<file path="config.mk">
export PLATFORM = ihp-sg13g2
export DESIGN_NAME = hand_overlay_renderer
export DESIGN_NICKNAME = d
export VERILOG_FILES = /design/src/rtl/overlay_pkg.sv /design/src/rtl/depth_colour.sv /design/src/rtl/hand_overlay_renderer.sv
export SDC_FILE = /design/constraint.sdc
export NUM_CORES = 1
export LEC_CHECK = 0
export BUFFER_PORTS_ARGS = -buffer_cell sg13g2_buf_2
export CAP_MARGIN = 20
export CORE_UTILIZATION = 30
export DETAILED_ROUTE_END_ITERATION = 10
export PLACE_DENSITY = 0.51
export SYNTH_ARGS = -nofsm -noshare
export SYNTH_HDL_FRONTEND = slang
export SYNTH_SLANG_ARGS = --single-unit
export TNS_END_PERCENT = 50
</file>
<file path="constraint.sdc">
create_clock -name vclock -period 1.8 [get_ports vclock]
set_clock_uncertainty 0.15 [all_clocks]
set_input_delay 0.18 -clock vclock [delete_from_list [all_inputs] [get_ports vclock]]
set_output_delay 0.18 -clock vclock [all_outputs]
set_load 0.02 [all_outputs]
</file>
<file path="src/rtl/overlay_pkg.sv">
// Shared screen geometry, overlay line positions and colour constants.
// Purpose: common definitions; latency: n/a; backpressure: n/a.
package overlay_pkg;

    localparam int SCREEN_W = 1024;
    localparam int SCREEN_H = 768;

    // Line features are LINE_W pixels wide, starting at the listed position
    localparam logic [11:0] LINE_W     = 12'd3;
    localparam logic [11:0] DIVIDER_X  = 12'd512;
    localparam logic [11:0] GRID_X0    = 12'd341;
    localparam logic [11:0] GRID_X1    = 12'd682;
    localparam logic [11:0] GRID_Y0    = 12'd256;
    localparam logic [11:0] GRID_Y1    = 12'd512;
    localparam logic [11:0] DEADZONE_Y = 12'd512;

    localparam logic [23:0] COL_BG       = 24'h000000;
    localparam logic [23:0] COL_DIVIDER  = 24'hFFFFFF;
    localparam logic [23:0] COL_GRID     = 24'h505050;
    localparam logic [23:0] COL_DEADZONE = 24'h303030;
    localparam logic [23:0] COL_NODEPTH  = 24'h808080;
    localparam logic [23:0] COL_NEAR     = 24'hFF0000;
    localparam logic [23:0] COL_MID      = 24'h00FF00;
    localparam logic [23:0] COL_FAR      = 24'h0000FF;

    function automatic logic in_band(input logic [11:0] p, input logic [11:0] lo);
        return (p >= lo) && (p < lo + LINE_W);
    endfunction

endpackage

</file>
<file path="src/rtl/depth_colour.sv">
// Maps a latched hand depth to its marker colour.
// Latency: combinational; backpressure: none.
module depth_colour
    import overlay_pkg::*;
#(
    parameter int          W      = 16,
    parameter int unsigned Z_NEAR = 800,
    parameter int unsigned Z_FAR  = 1600
) (
    input  logic [W-1:0] z,
    output logic [23:0]  colour
);
    localparam logic [W-1:0] NEAR = W'(Z_NEAR);
    localparam logic [W-1:0] FAR  = W'(Z_FAR);

    always_comb begin
        colour = COL_FAR;
        if (z == '0)
            colour = COL_NODEPTH;
        else if (z < NEAR)
            colour = COL_NEAR;
        else if (z < FAR)
            colour = COL_MID;
    end

endmodule

</file>
<file path="src/rtl/hand_overlay_renderer.sv">
// Draws depth-coloured hand markers, grid, divider and dead-zone over the XVGA raster.
// Latency: 2 cycles raster-in to pixel-out; backpressure: none, free-running raster.
module hand_overlay_renderer
    import overlay_pkg::*;
#(
    parameter int          NUM_HANDS   = 2,
    parameter int          COORD_W     = 16,
    parameter int          BLOB_SIZE   = 64,
    parameter int          SCALE_SHIFT = 1,
    parameter int          SCALE_MUL   = 3,
    parameter int          HOLD_FRAMES = 8,
    parameter int unsigned Z_NEAR      = 16'd800,
    parameter int unsigned Z_FAR       = 16'd1600
) (
    input  logic                         vclock,
    input  logic                         reset_n,
    input  logic [10:0]                  hcount,
    input  logic [9:0]                   vcount,
    input  logic                         hsync,
    input  logic                         vsync,
    input  logic                         blank,
    input  logic [NUM_HANDS*COORD_W-1:0] hand_x,
    input  logic [NUM_HANDS*COORD_W-1:0] hand_y,
    input  logic [NUM_HANDS*COORD_W-1:0] hand_z,
    input  logic [NUM_HANDS-1:0]         hand_valid,
    input  logic                         show_grid,
    input  logic                         show_deadzone,
    output logic                         phsync,
    output logic                         pvsync,
    output logic                         pblank,
    output logic [23:0]                  pixel,
    output logic                         frame_strobe
);
    localparam int          SW   = COORD_W + 2;
    localparam logic [7:0]  HOLD = 8'(HOLD_FRAMES);
    localparam logic [11:0] BLOB = 12'(BLOB_SIZE);

    // Camera-to-screen mapping, saturating at the last visible row/column
    function automatic logic [11:0] to_screen(input logic [COORD_W-1:0] c, input int lim);
        logic [SW-1:0] s;
        s = ({2'b00, c} >> SCALE_SHIFT) * SW'(SCALE_MUL);
        return (s > SW'(lim - 1)) ? 12'(lim - 1) : 12'(s);
    endfunction

    logic                 vsync_d;
    logic                 fall;
    logic [11:0]          x_disp [NUM_HANDS];
    logic [11:0]          y_disp [NUM_HANDS];
    logic [COORD_W-1:0]   z_lat  [NUM_HANDS];
    logic [7:0]           age    [NUM_HANDS];
    logic [23:0]          hand_col [NUM_HANDS];
    logic [NUM_HANDS-1:0] visible;

    assign fall = vsync_d & ~vsync;

    always_ff @(posedge vclock) begin
        if (!reset_n) begin
            vsync_d      <= 1'b1;
            frame_strobe <= 1'b0;
            for (int i = 0; i < NUM_HANDS; i++) begin
                x_disp[i] <= '0;
                y_disp[i] <= '0;
                z_lat[i]  <= '0;
                age[i]    <= HOLD;
            end
        end else begin
            vsync_d      <= vsync;
            frame_strobe <= fall;
            if (fall) begin
                for (int i = 0; i < NUM_HANDS; i++) begin
                    x_disp[i] <= to_screen(hand_x[i*COORD_W +: COORD_W], SCREEN_W);
                    y_disp[i] <= to_screen(hand_y[i*COORD_W +: COORD_W], SCREEN_H);
                    z_lat[i]  <= hand_z[i*COORD_W +: COORD_W];
                    if (hand_valid[i])
                        age[i] <= '0;
                    else if (age[i] < HOLD)
                        age[i] <= age[i] + 8'd1;
                end
            end
        end
    end

    always_comb begin
        for (int i = 0; i < NUM_HANDS; i++)
            visible[i] = (age[i] < HOLD);
    end

    for (genvar g = 0; g < NUM_HANDS; g++) begin : g_col
        depth_colour #(
            .W      (COORD_W),
            .Z_NEAR (Z_NEAR),
            .Z_FAR  (Z_FAR)
        ) u_depth_colour (
            .z      (z_lat[g]),
            .colour (hand_col[g])
        );
    end

    // Stage 1: hit detection on 12-bit widened coordinates so edge markers never wrap
    logic [11:0]          h_w, v_w;
    logic [NUM_HANDS-1:0] hit_hand;
    logic                 hit_div, hit_grid, hit_dz;

    assign h_w = {1'b0, hcount};
    assign v_w = {2'b00, vcount};

    always_comb begin
        for (int i = 0; i < NUM_HANDS; i++)
            hit_hand[i] = visible[i]
                        && (h_w >= x_disp[i]) && (h_w < x_disp[i] + BLOB)
                        && (v_w >= y_disp[i]) && (v_w < y_disp[i] + BLOB);
        hit_div  = in_band(h_w, DIVIDER_X);
        hit_grid = show_grid && (in_band(h_w, GRID_X0) || in_band(h_w, GRID_X1)
                              || in_band(v_w, GRID_Y0) || in_band(v_w, GRID_Y1));
        hit_dz   = show_deadzone && (v_w >= DEADZONE_Y);
    end

    logic [NUM_HANDS-1:0] s1_hand;
    logic                 s1_div, s1_grid, s1_dz;
    logic                 s1_hsync, s1_vsync, s1_blank;

    always_ff @(posedge vclock) begin
        if (!reset_n) begin
            s1_hand  <= '0;
            s1_div   <= 1'b0;
            s1_grid  <= 1'b0;
            s1_dz    <= 1'b0;
            s1_hsync <= 1'b1;
            s1_vsync <= 1'b1;
            s1_blank <= 1'b1;
        end else begin
            s1_hand  <= hit_hand;
            s1_div   <= hit_div;
            s1_grid  <= hit_grid;
            s1_dz    <= hit_dz;
            s1_hsync <= hsync;
            s1_vsync <= vsync;
            s1_blank <= blank;
        end
    end

    // Stage 2: priority compositing, lowest hand index on top
    logic [23:0] colour;

    always_comb begin
        colour = COL_BG;
        if (s1_dz)
            colour = COL_DEADZONE;
        if (s1_grid)
            colour = COL_GRID;
        if (s1_div)
            colour = COL_DIVIDER;
        for (int i = NUM_HANDS - 1; i >= 0; i--)
            if (s1_hand[i])
                colour = hand_col[i];
        if (s1_blank)
            colour = COL_BG;
    end

    always_ff @(posedge vclock) begin
        if (!reset_n) begin
            pixel  <= '0;
            phsync <= 1'b1;
            pvsync <= 1'b1;
            pblank <= 1'b1;
        end else begin
            pixel  <= colour;
            phsync <= s1_hsync;
            pvsync <= s1_vsync;
            pblank <= s1_blank;
        end
    end

endmodule
</file>
==> run metrics, run 1 <==
status=finished with violations; violated checks=fanout limit; Final min period=between 1500 and 2000 ps; Worst-Margin Slew=305 ps; Cell Pwr Density=approximately 440 mW/mm2; DRC Markers=0; Seq cells post-synth=123; XOR/XNOR share of the synthesized area=under 10%; WHS Endpoint=x_disp[0][19]; vias in the first global route=roughly 8300; initial core utilization=between 30% and 40%; total track usage=6.62%; area of the die=about 0.065 mm2; pre-CTS setup slack=-0.850 ps; Yosys top cell by area=dfrbpq_1; non-filler cells, final=about 1400; peak supply drop=~9.8 mV; Yosys cell types=33; first-pass GRT wire length=51500 um; CTS Buf Count=just under 50; # H-tree levels=5; synthesis-to-layout area growth=33.0%; post-synthesis mux area share=0.992%; post-route setup slack=115 ps; simple-gate share of the synthesized area=between 20% and 30%; top-area cell type share of the netlist area=41.2%; largest family of logic cells by synthesized area=simple AND/OR/NAND/NOR gates; CP Launch Type=input port; WS Path Type=in -> reg; Post-Route WL=32500 um; CTS tree=built; P_leak=around 1900 nW; top cells by area, synth=dfrbpq_1 41%, o21ai_1 5.5%, a22oi_1 5.1%, nand2_1 4.6%, a21oi_1 4.2%; final hold viol count=0; antenna violations before repair=0; cell count after synthesis=roughly 1100; clock slew at reported path FFs=roughly 20 ps; max_slew headroom=between 80 and 90%; Worst Path Required=about 1900 ps; Worst R2R Path Depth=10; layout net count=1559; Skew-Pair Late Insertion Delay=370 ps; Ys Warns=1; post-synthesis sequential area ratio=~41%; Worst R2R End=s1_hand[1]; share of layout cells above drive strength 1=about 15%; pins over their fanout limit=1; Max-Cap Viols=0; root buffer cell=buf_8; die height=around 260 um; flop-to-flop setup slack=140 ps; num rows=58; Core ar.=slightly below 0.05 mm2; worst hold stages=4; crit share post-route=around 94%; n_diodes=0; Avg WL per Cell=approximately 23 um; HPWL Detailed=~26000 um; IO buf count=between 100 and 150; hold_sp=hand_x[24]; CP Capture Type=flip-flop; Chip Width=~260 um; commonest non-fill, non-tap cell in the layout=buf_2; boundary pin count=about 150; Placer Congestion=about 0.5; tap cell count=0; fmax=roughly 0.59 GHz; GR Overflow Total=0; syn avg cell area=around 14 um2; commonest cells after routing, fill and taps aside=158 x buf_2, 123 x tiehi, 122 x dfrbpq_1; TritonRoute pass-1 iters=4; compound-cell area share of the yosys netlist=between 15 and 20%; Crit Path Max Fanout=8; clk sinks=about 120; reg2reg start=x_disp[0][18]; largest net degree at the start of global routing=17; vias per inst=approximately 5.5; post-route ant nets=0; Hold Crit Class=in -> reg; routed via count=about 7800; placed cells=1310; Post-Syn Area=between 0.01 and 0.015 mm2; RSZ-0062 raised after global routing=yes; setup violators final=0; Worst Path Arrival=about 1800 ps; Slew Limit Fails=0; CTS max path bufs=3; 1st-iter DRT viols=around 350
## registers in the layout, indices dropped and copies added, names as in the netlist, 2 cells and up
register  flops
s1_hand       2
z_lat        32
pixel        15
y_disp       24
age          16
x_disp       24
## stage by stage
| step | setup TNS (ps) | total power [mW] | instance area, um2 | utilization [%] | hold slack, ps |
|---|---|---|---|---|---|
| 2_1_floorplan | 0 | 4.54 | 15500 | - | 103 |
| 3_3_place_gp | 0 | 4.81 | 16700 | 34.7 | 112 |
| 3_5_place_dp | -0.850 | 4.81 | 16700 | 34.7 | 110 |
| 4_1_cts | 0 | 8.65 | 19400 | 40.2 | 10.6 |
| 5_1_grt | -15.9 | 8.94 | 19500 | 40.3 | 40.0 |
| 6_report | 0 | 8.59 | 19500 | 40.3 | 27.6 |
## power breakdown
group	internal [mW]	switching (mW)
registers	3.85	0.0779
clock network	2.64	1.06
logic	0.462	0.493
total	6.95	1.64
## routing by layer
layer / routed length, um / vias to the layer above / GRT usage [%]
Metal1: - / 4328 / -
Metal2: 17800 / 3445 / 16.3
Metal3: 14500 / 68 / 10.7
Metal4: 205 / 2 / 0
Metal5: 10 / - / 0
## Yosys cell counts (all sizes together)
library cell,instances
and4,2
nor2,70
a21oi,68
buf,89
mux2,8
nand2b,50
and3,5
a21o,29
xnor2,40
nand2,92
nor2b,35
o21ai,88
a22oi,69
or2,8
xor2,13
inv,93
and2,32
a221oi,20
tiehi,1
dfrbpq,123
or4,4
nor4,17
nand3b,10
or3,6
nand3,32
nand4,17
nor3,30
## critical path, stage by stage
cell and delay [ps]:
dlygate4sd3_1 340, buf_2 110, a21o_1 130, a21o_1 130
a21oi_1 100, or3_1 140, a21o_1 120, a221oi_1 210
nand2b_1 130, buf_2 130, nand2_1 60
## logic make-up after synthesis
logic type / Yosys count
compound gates: 274
simple gates: 410
other cells: 1
flops: 123
mux: 8
xor+xnor: 53
buf+inv: 182
## worst max path at each step
stage          slack [ps]  cells after the start          start            end
4_1_cts                40                     10  x_disp[0][19]     s1_hand[1]
5_1_grt               -20                      9  x_disp[0][20]     s1_hand[1]
3_5_place_dp         -0.8                     12      hand_y[3]   y_disp[0][0]
3_3_place_gp            4                     12      hand_y[3]   y_disp[0][3]
2_1_floorplan         170                     11      hand_y[2]   y_disp[0][8]
6_report              110                     11     hand_y[19]  y_disp[0][12]
## area by class of cell
type / count / area (um2)
Timing Repair Buffer: 298 / 3120
Fill cell: 3124 / 28900
Clock buffer: 49 / 1500
Inverter: 93 / 508
Multi-Input combinational cell: 745 / 7370
Clock inverter: 5 / 27.2
Sequential cell: 123 / 6030
Tie cell: 123 / 893
## repair_timing
| action | in CTS | in global routing |
|---|---|---|
| setup buffers | 0 | 3 |
| hold endpoints to repair | 76 | 0 |
| resized for setup | 0 | 5 |
| setup endpoints to repair | 0 | 12 |
| hold buffers | 69 | 0 |
No activity file was read; power rests on OpenSTA's default activity.
==> run 2: changes to the inputs <==
Settings changed: CTS_BUF_LIST set to sg13g2_buf_8.
Clock period 1.8 ns to 1.9 ns, I/O delays scaled along.
==> run 2 against run 1 <==
Clock power decreased by 25%. First-iteration DRC count shrank 23%. Final cell count decreased by 2.4%. Critical endpoint is now s1_hand[1]. The run still ends with fanout limit unresolved. Design area is 4.3% lower. Worst setup slack improved by 46 ps. Power fell by 14%. Flip-flop and latch count did not move.
==> run metrics, run 2 (synthesis results as in run 1) <==
commonest non-fill, non-tap cell in the layout=buf_2; total track usage=6.48% (-0.14 points); Largest register FFs=32 (unchanged); Hold Crit Class=in -> reg; layout net count=1524 (-2.2%); DRC Markers=0 (unchanged); crit share post-route=between 90% and 100%; die height=256 um (unchanged); status=finished with violations; Worst Path Arrival=1740 ps (-40 ps); violated checks=fanout limit; antenna violations before repair=0 (unchanged); clk sinks=123 (unchanged); post-route ant nets=0 (unchanged); commonest cells after routing, fill and taps aside=153 x buf_2, 123 x dfrbpq_1, 123 x tiehi; area of the die=0.0654 mm2 (unchanged); RSZ-0062 raised after global routing=no; setup violators final=0 (unchanged); n_diodes=0 (unchanged); CTS tree=built; final hold viol count=0 (unchanged); Max-Cap Viols=0 (unchanged); Chip Width=256 um (unchanged); Final min period=roughly 1700 ps; Skew-Pair Late Insertion Delay=300 ps (-70 ps); placed cells=1300 (-0.76%); slowest cell on the critical path=dlygate4sd3_1; crit-path cells=dlygate4sd3_1, buf_2, nand2b_1, nand2_1, a221oi_1, or2_1, nor4_1, nor4_1, or4_1, nor4_2; most used cell, CP=nor4_1; Regs by FF count=z_lat x32, x_disp x24, y_disp x24; delay-heaviest family, CP=simple AND/OR/NAND/NOR gates; routed via count=7646 (-2.5%); share of layout cells above drive strength 1=14.9% (-0.26 points); Worst-Margin Slew=310 ps (+5.00 ps); fmax=~0.58 GHz; max_slew headroom=87.6% (-0.20 points); Cell Pwr Density=396 mW/mm2 (-10%); largest net degree at the start of global routing=17 (unchanged); synthesis-to-layout area growth=27.2%; P_leak=1950 nW (+2.1%); Worst Path Required=1900 ps (about the same); GR Overflow Total=0 (unchanged); vias in the first global route=7999 (-3.1%); # H-tree levels=5 (unchanged); TNS Setup=0 ps (unchanged); first-pass GRT wire length=50400 um (-2.2%); CTS Buf Count=49 (unchanged); WS Path Type=in -> reg; pins over their fanout limit=1 (unchanged); CP Launch Type=input port; tap cell count=0 (unchanged); root buffer cell=buf_8; vias per inst=5.46 (about the same); CP Capture Type=flip-flop; largest reg by FF count=z_lat; non-filler cells, final=1401 (-2.4%); 1st-iter DRT viols=271 (-23%); worst path bufs/invs=2 (-1); Post-Route WL=31800 um (-2.2%); num rows=58 (unchanged); HPWL Detailed=25400 um (-0.99%); initial core utilization=30.3% (unchanged); Crit Path Max Fanout=5 (-3); clock slew at reported path FFs=20 ps (about the same); TritonRoute pass-1 iters=5 (+1); Avg WL per Cell=22.7 um (+0.22%); CP peak stage delay=370 ps (+30 ps); Placer Congestion=0.511 (+0.16%); Slew Limit Fails=0 (unchanged); IO buf count=149 (unchanged); CTS max path bufs=3 (unchanged); Core ar.=0.0483 mm2 (unchanged); setup bufs post-CTS=0 (unchanged); peak supply drop=6.82 mV (-30%); boundary pin count=154 (unchanged)
==> run 2: final timing paths <==
path | from | to | slack (ps) | depth (start not counted)
setup / recovery | hcount[3] | s1_hand[1] | 160 | 10
hold / removal | reset_n | age[0][0] | 30 | 3
setup reg to reg | x_disp[0][20] | s1_hand[1] | 300 | 9
hold reg to reg | s1_hsync | phsync | 110 | 1
==> run 2: cell type report <==
class,count,area (um2)
timing repair buffer,263,2650
inverter,93,508
clock buffer,49,1160
fill,3137,29700
multi-input combinational,745,7350
sequential,123,6030
clock inverter,5,27.2
tie,123,893
==> run 2: what timing repair did <==
action                                 CTS  global route
endpoints found under the hold margin   49             0
hold buffers                            47             0
gates resized for setup                  0             1
setup endpoints to repair                0             1
==> run 2: power by group <==
group	switching (mW)	internal (mW)	total, mW
registers	0.0744	3.65	3.73
clock network	0.880	1.89	2.77
logic	0.460	0.406	0.866
total	1.41	5.95	7.36
==> run 2: through the flow <==
step,utilization (%),power (mW),setup WS [ps],area (um2),hold WS (ps)
after floorplan,-,4.30,260,15500,103
after global placement,34.5,4.55,76.3,16700,111
after detailed placement,34.5,4.56,50.4,16700,110
final,38.5,7.36,161,18600,30.1
after global routing,38.5,7.68,18.6,18600,21.2
after CTS,38.5,7.41,83.6,18600,9.72
==> run 2: layer usage <==
layer	global-route usage, %	wire (um)
Metal2	15.6	17200
Metal5	0	5
Metal3	10.7	14200
Metal4	0.0596	440
==> run 2: tightest hold or removal path, cell delays in order <==
cell	delay [ps]
buf_2	90
nand2_1	100
o21ai_1	70
==> run 3: changes to the inputs <==
Settings changed: CORE_ASPECT_RATIO set to 0.9.
==> run 3 against run 2 <==
The run still ends with fanout limit unresolved. Power up 0.45%. Combinational power about the same. Non-clock buffer count down 2. Routed wire length up 2.3%. Design area about the same. Flip-flop and latch count unchanged. Clock-buffer cell count unchanged. Via count up 1.8%. Die area about the same. Sequential share of layout area about the same.
==> run metrics, run 3 (synthesis results as in run 1) <==
P_leak=1940 nW (-0.21%); CP Capture Type=flip-flop; root buffer cell=buf_8; Regs by FF count=z_lat x32, x_disp x24, y_disp x24; commonest non-fill, non-tap cell in the layout=buf_2; max_slew headroom=86.6% (-1.0 points); commonest cells after routing, fill and taps aside=153 x buf_2, 123 x dfrbpq_1, 123 x tiehi; Worst R2R Path Depth=8 (-1); Slew Limit Fails=0 (unchanged); fin area=0.0186 mm2 (about the same); final hold viol count=0 (unchanged); flop-to-flop setup slack=210 ps (-90 ps); fin util=38.5% (about the same); reg2reg start=x_disp[0][18]; largest net degree at the start of global routing=17 (unchanged); Metal4 Wirelength=513 um (+17%); share of layout cells above drive strength 1=14.9% (+0.021 points); largest reg by FF count=z_lat; die height=244 um (-4.4%); initial core utilization=30.3% (about the same); Metal2 WL=16900 um (-1.5%); HPWL Detailed=25300 um (-0.57%); total track usage=6.59% (+0.11 points); first-pass GRT wire length=51000 um (+1.3%); Cell Pwr Density=398 mW/mm2 (+0.51%); worst path bufs/invs=3 (+1); Max-Cap Viols=0 (unchanged); crit share post-route=93.4% (+1.9 points); Metal3 WL=15100 um (+6.3%); layout net count=1522 (-0.13%); TritonRoute pass-1 iters=4 (-1); Skew-Pair Late Insertion Delay=300 ps (about the same); RSZ-0062 raised after global routing=no; most used cell, CP=o21ai_1; 1st-iter DRT viols=288 (+6.3%); Hold Crit Class=in -> reg; status=finished with violations; pins over their fanout limit=1 (unchanged); boundary pin count=154 (unchanged); Crit Path Max Fanout=5 (unchanged); TNS Setup=0 ps (unchanged); Post-Route WL=32500 um (+2.3%); CP peak stage delay=340 ps (-30 ps); Largest register FFs=32 (unchanged); num rows=55 (-5.2%); # H-tree levels=5 (unchanged); area of the die=0.0655 mm2 (about the same); synthesis-to-layout area growth=27.2% (about the same); clk sinks=123 (unchanged); Worst Path Required=1930 ps (+30 ps); GR Overflow Total=0 (unchanged); Final min period=1780 ps (+36.3 ps); CTS max path bufs=3 (unchanged); Worst-Margin Slew=336 ps (+25.4 ps); clock slew at reported path FFs=20 ps (about the same); Design Power=7.40 mW (+0.45%); Chip Width=268 um (+4.7%); Core ar.=0.0483 mm2 (about the same); crit-path cells=dlygate4sd3_1, buf_2, a21oi_1, o21ai_1, a21oi_2, o21ai_1, a22oi_1, a221oi_1, nand2b_2, buf_1, nand2_1; vias in the first global route=8149 (+1.9%); Placed Area=0.0166 mm2 (-0.16%); setup violators final=0 (unchanged); CTS tree=built; Worst Path Arrival=1800 ps (+60 ps); DRC Markers=0 (unchanged); WHS Endpoint=x_disp[0][9]; worst hold stages=3 (unchanged); Avg WL per Cell=23.2 um (+2.4%); hold_sp=hand_x[10]; tap cell count=0 (unchanged); fmax=0.563 GHz (-2.0%); peak supply drop=6.90 mV (+1.1%); vias per inst=5.56 (+1.9%); slowest cell on the critical path=dlygate4sd3_1; antenna violations before repair=0 (unchanged); Placer Congestion=0.535 (+4.6%); delay-heaviest family, CP=compound AO/OA/AOI/OAI gates; post-route ant nets=0 (unchanged); Worst R2R End=s1_hand[1]; CTS Buf Count=49 (unchanged); n_diodes=0 (unchanged); CP Launch Type=input port; IO buf count=149 (unchanged); routed via count=7783 (+1.8%); WS Path Type=in -> reg; violated checks=fanout limit
[run 3: changes by cell type in the layout (fill, tap and decap cells not counted)]
cell	previous run	this run
buf_4	1	0
nor4_1	16	17
nand2b_2	0	1
buf_8	51	52
buf_1	60	58
nor4_2	1	0
nand2b_1	50	49
[run 3: metrics by stage]
stage	cells	setup slack [ps]	hold WS [ps]
5_1_grt	1399	6.06	3.43
3_3_place_gp	1295	38.6	116
2_1_floorplan	1173	260	103
3_5_place_dp	1295	36.1	117
6_report	1399	125	17.4
4_1_cts	1395	102	0.950
[run 3: tightest hold or removal path: cells and delay by family]
kind,cells,cell delay (ps)
xor gates and xnor gates,1,100
buffers and inverters,1,70
AOI/OAI and AO/OA,1,60
[run 3: how the worst max path moves through the flow]
stage,startpoint,to,slack [ps],cells after the start
floorplan,hand_y[2],y_disp[0][8],260,11
global placement,hand_y[3],y_disp[0][2],40,11
detailed placement,hand_y[3],y_disp[0][1],40,11
CTS,hand_y[17],y_disp[0][18],100,11
global route,hand_y[17],y_disp[0][14],6,11
finish,hand_y[17],y_disp[0][15],120,11
[run 3: what timing repair did]
action	in CTS	in global routing
setup buffers	0	3
hold buffers	46	1
hold endpoints to repair	47	1
gates resized for setup	0	1
setup endpoints to repair	0	5
[run 3: power by group]
group | switching, mW | internal [mW]
registers | 0.0741 | 3.65
logic | 0.462 | 0.406
clock network | 0.912 | 1.89
total | 1.45 | 5.95
[run 3: final cells by class]
class | instances | area, um2
flip-flops and latches | 123 | 6030
multi-input cells | 745 | 7350
repair buffers | 261 | 2650
clock buffers | 49 | 1160
fillers | 3151 | 29700
clock inverters | 5 | 27.2
inverters | 93 | 508
tie cells | 123 | 893
[run 3: per-layer routing]
metal / track usage, % / vias to the layer above / part of all wire (%)
Metal4: 0 / 2 / 1.6
Metal5: 0 / - / 0.025
Metal1: - / 4255 / -
Metal3: 11.1 / 81 / 46
Metal2: 15.8 / 3445 / 52
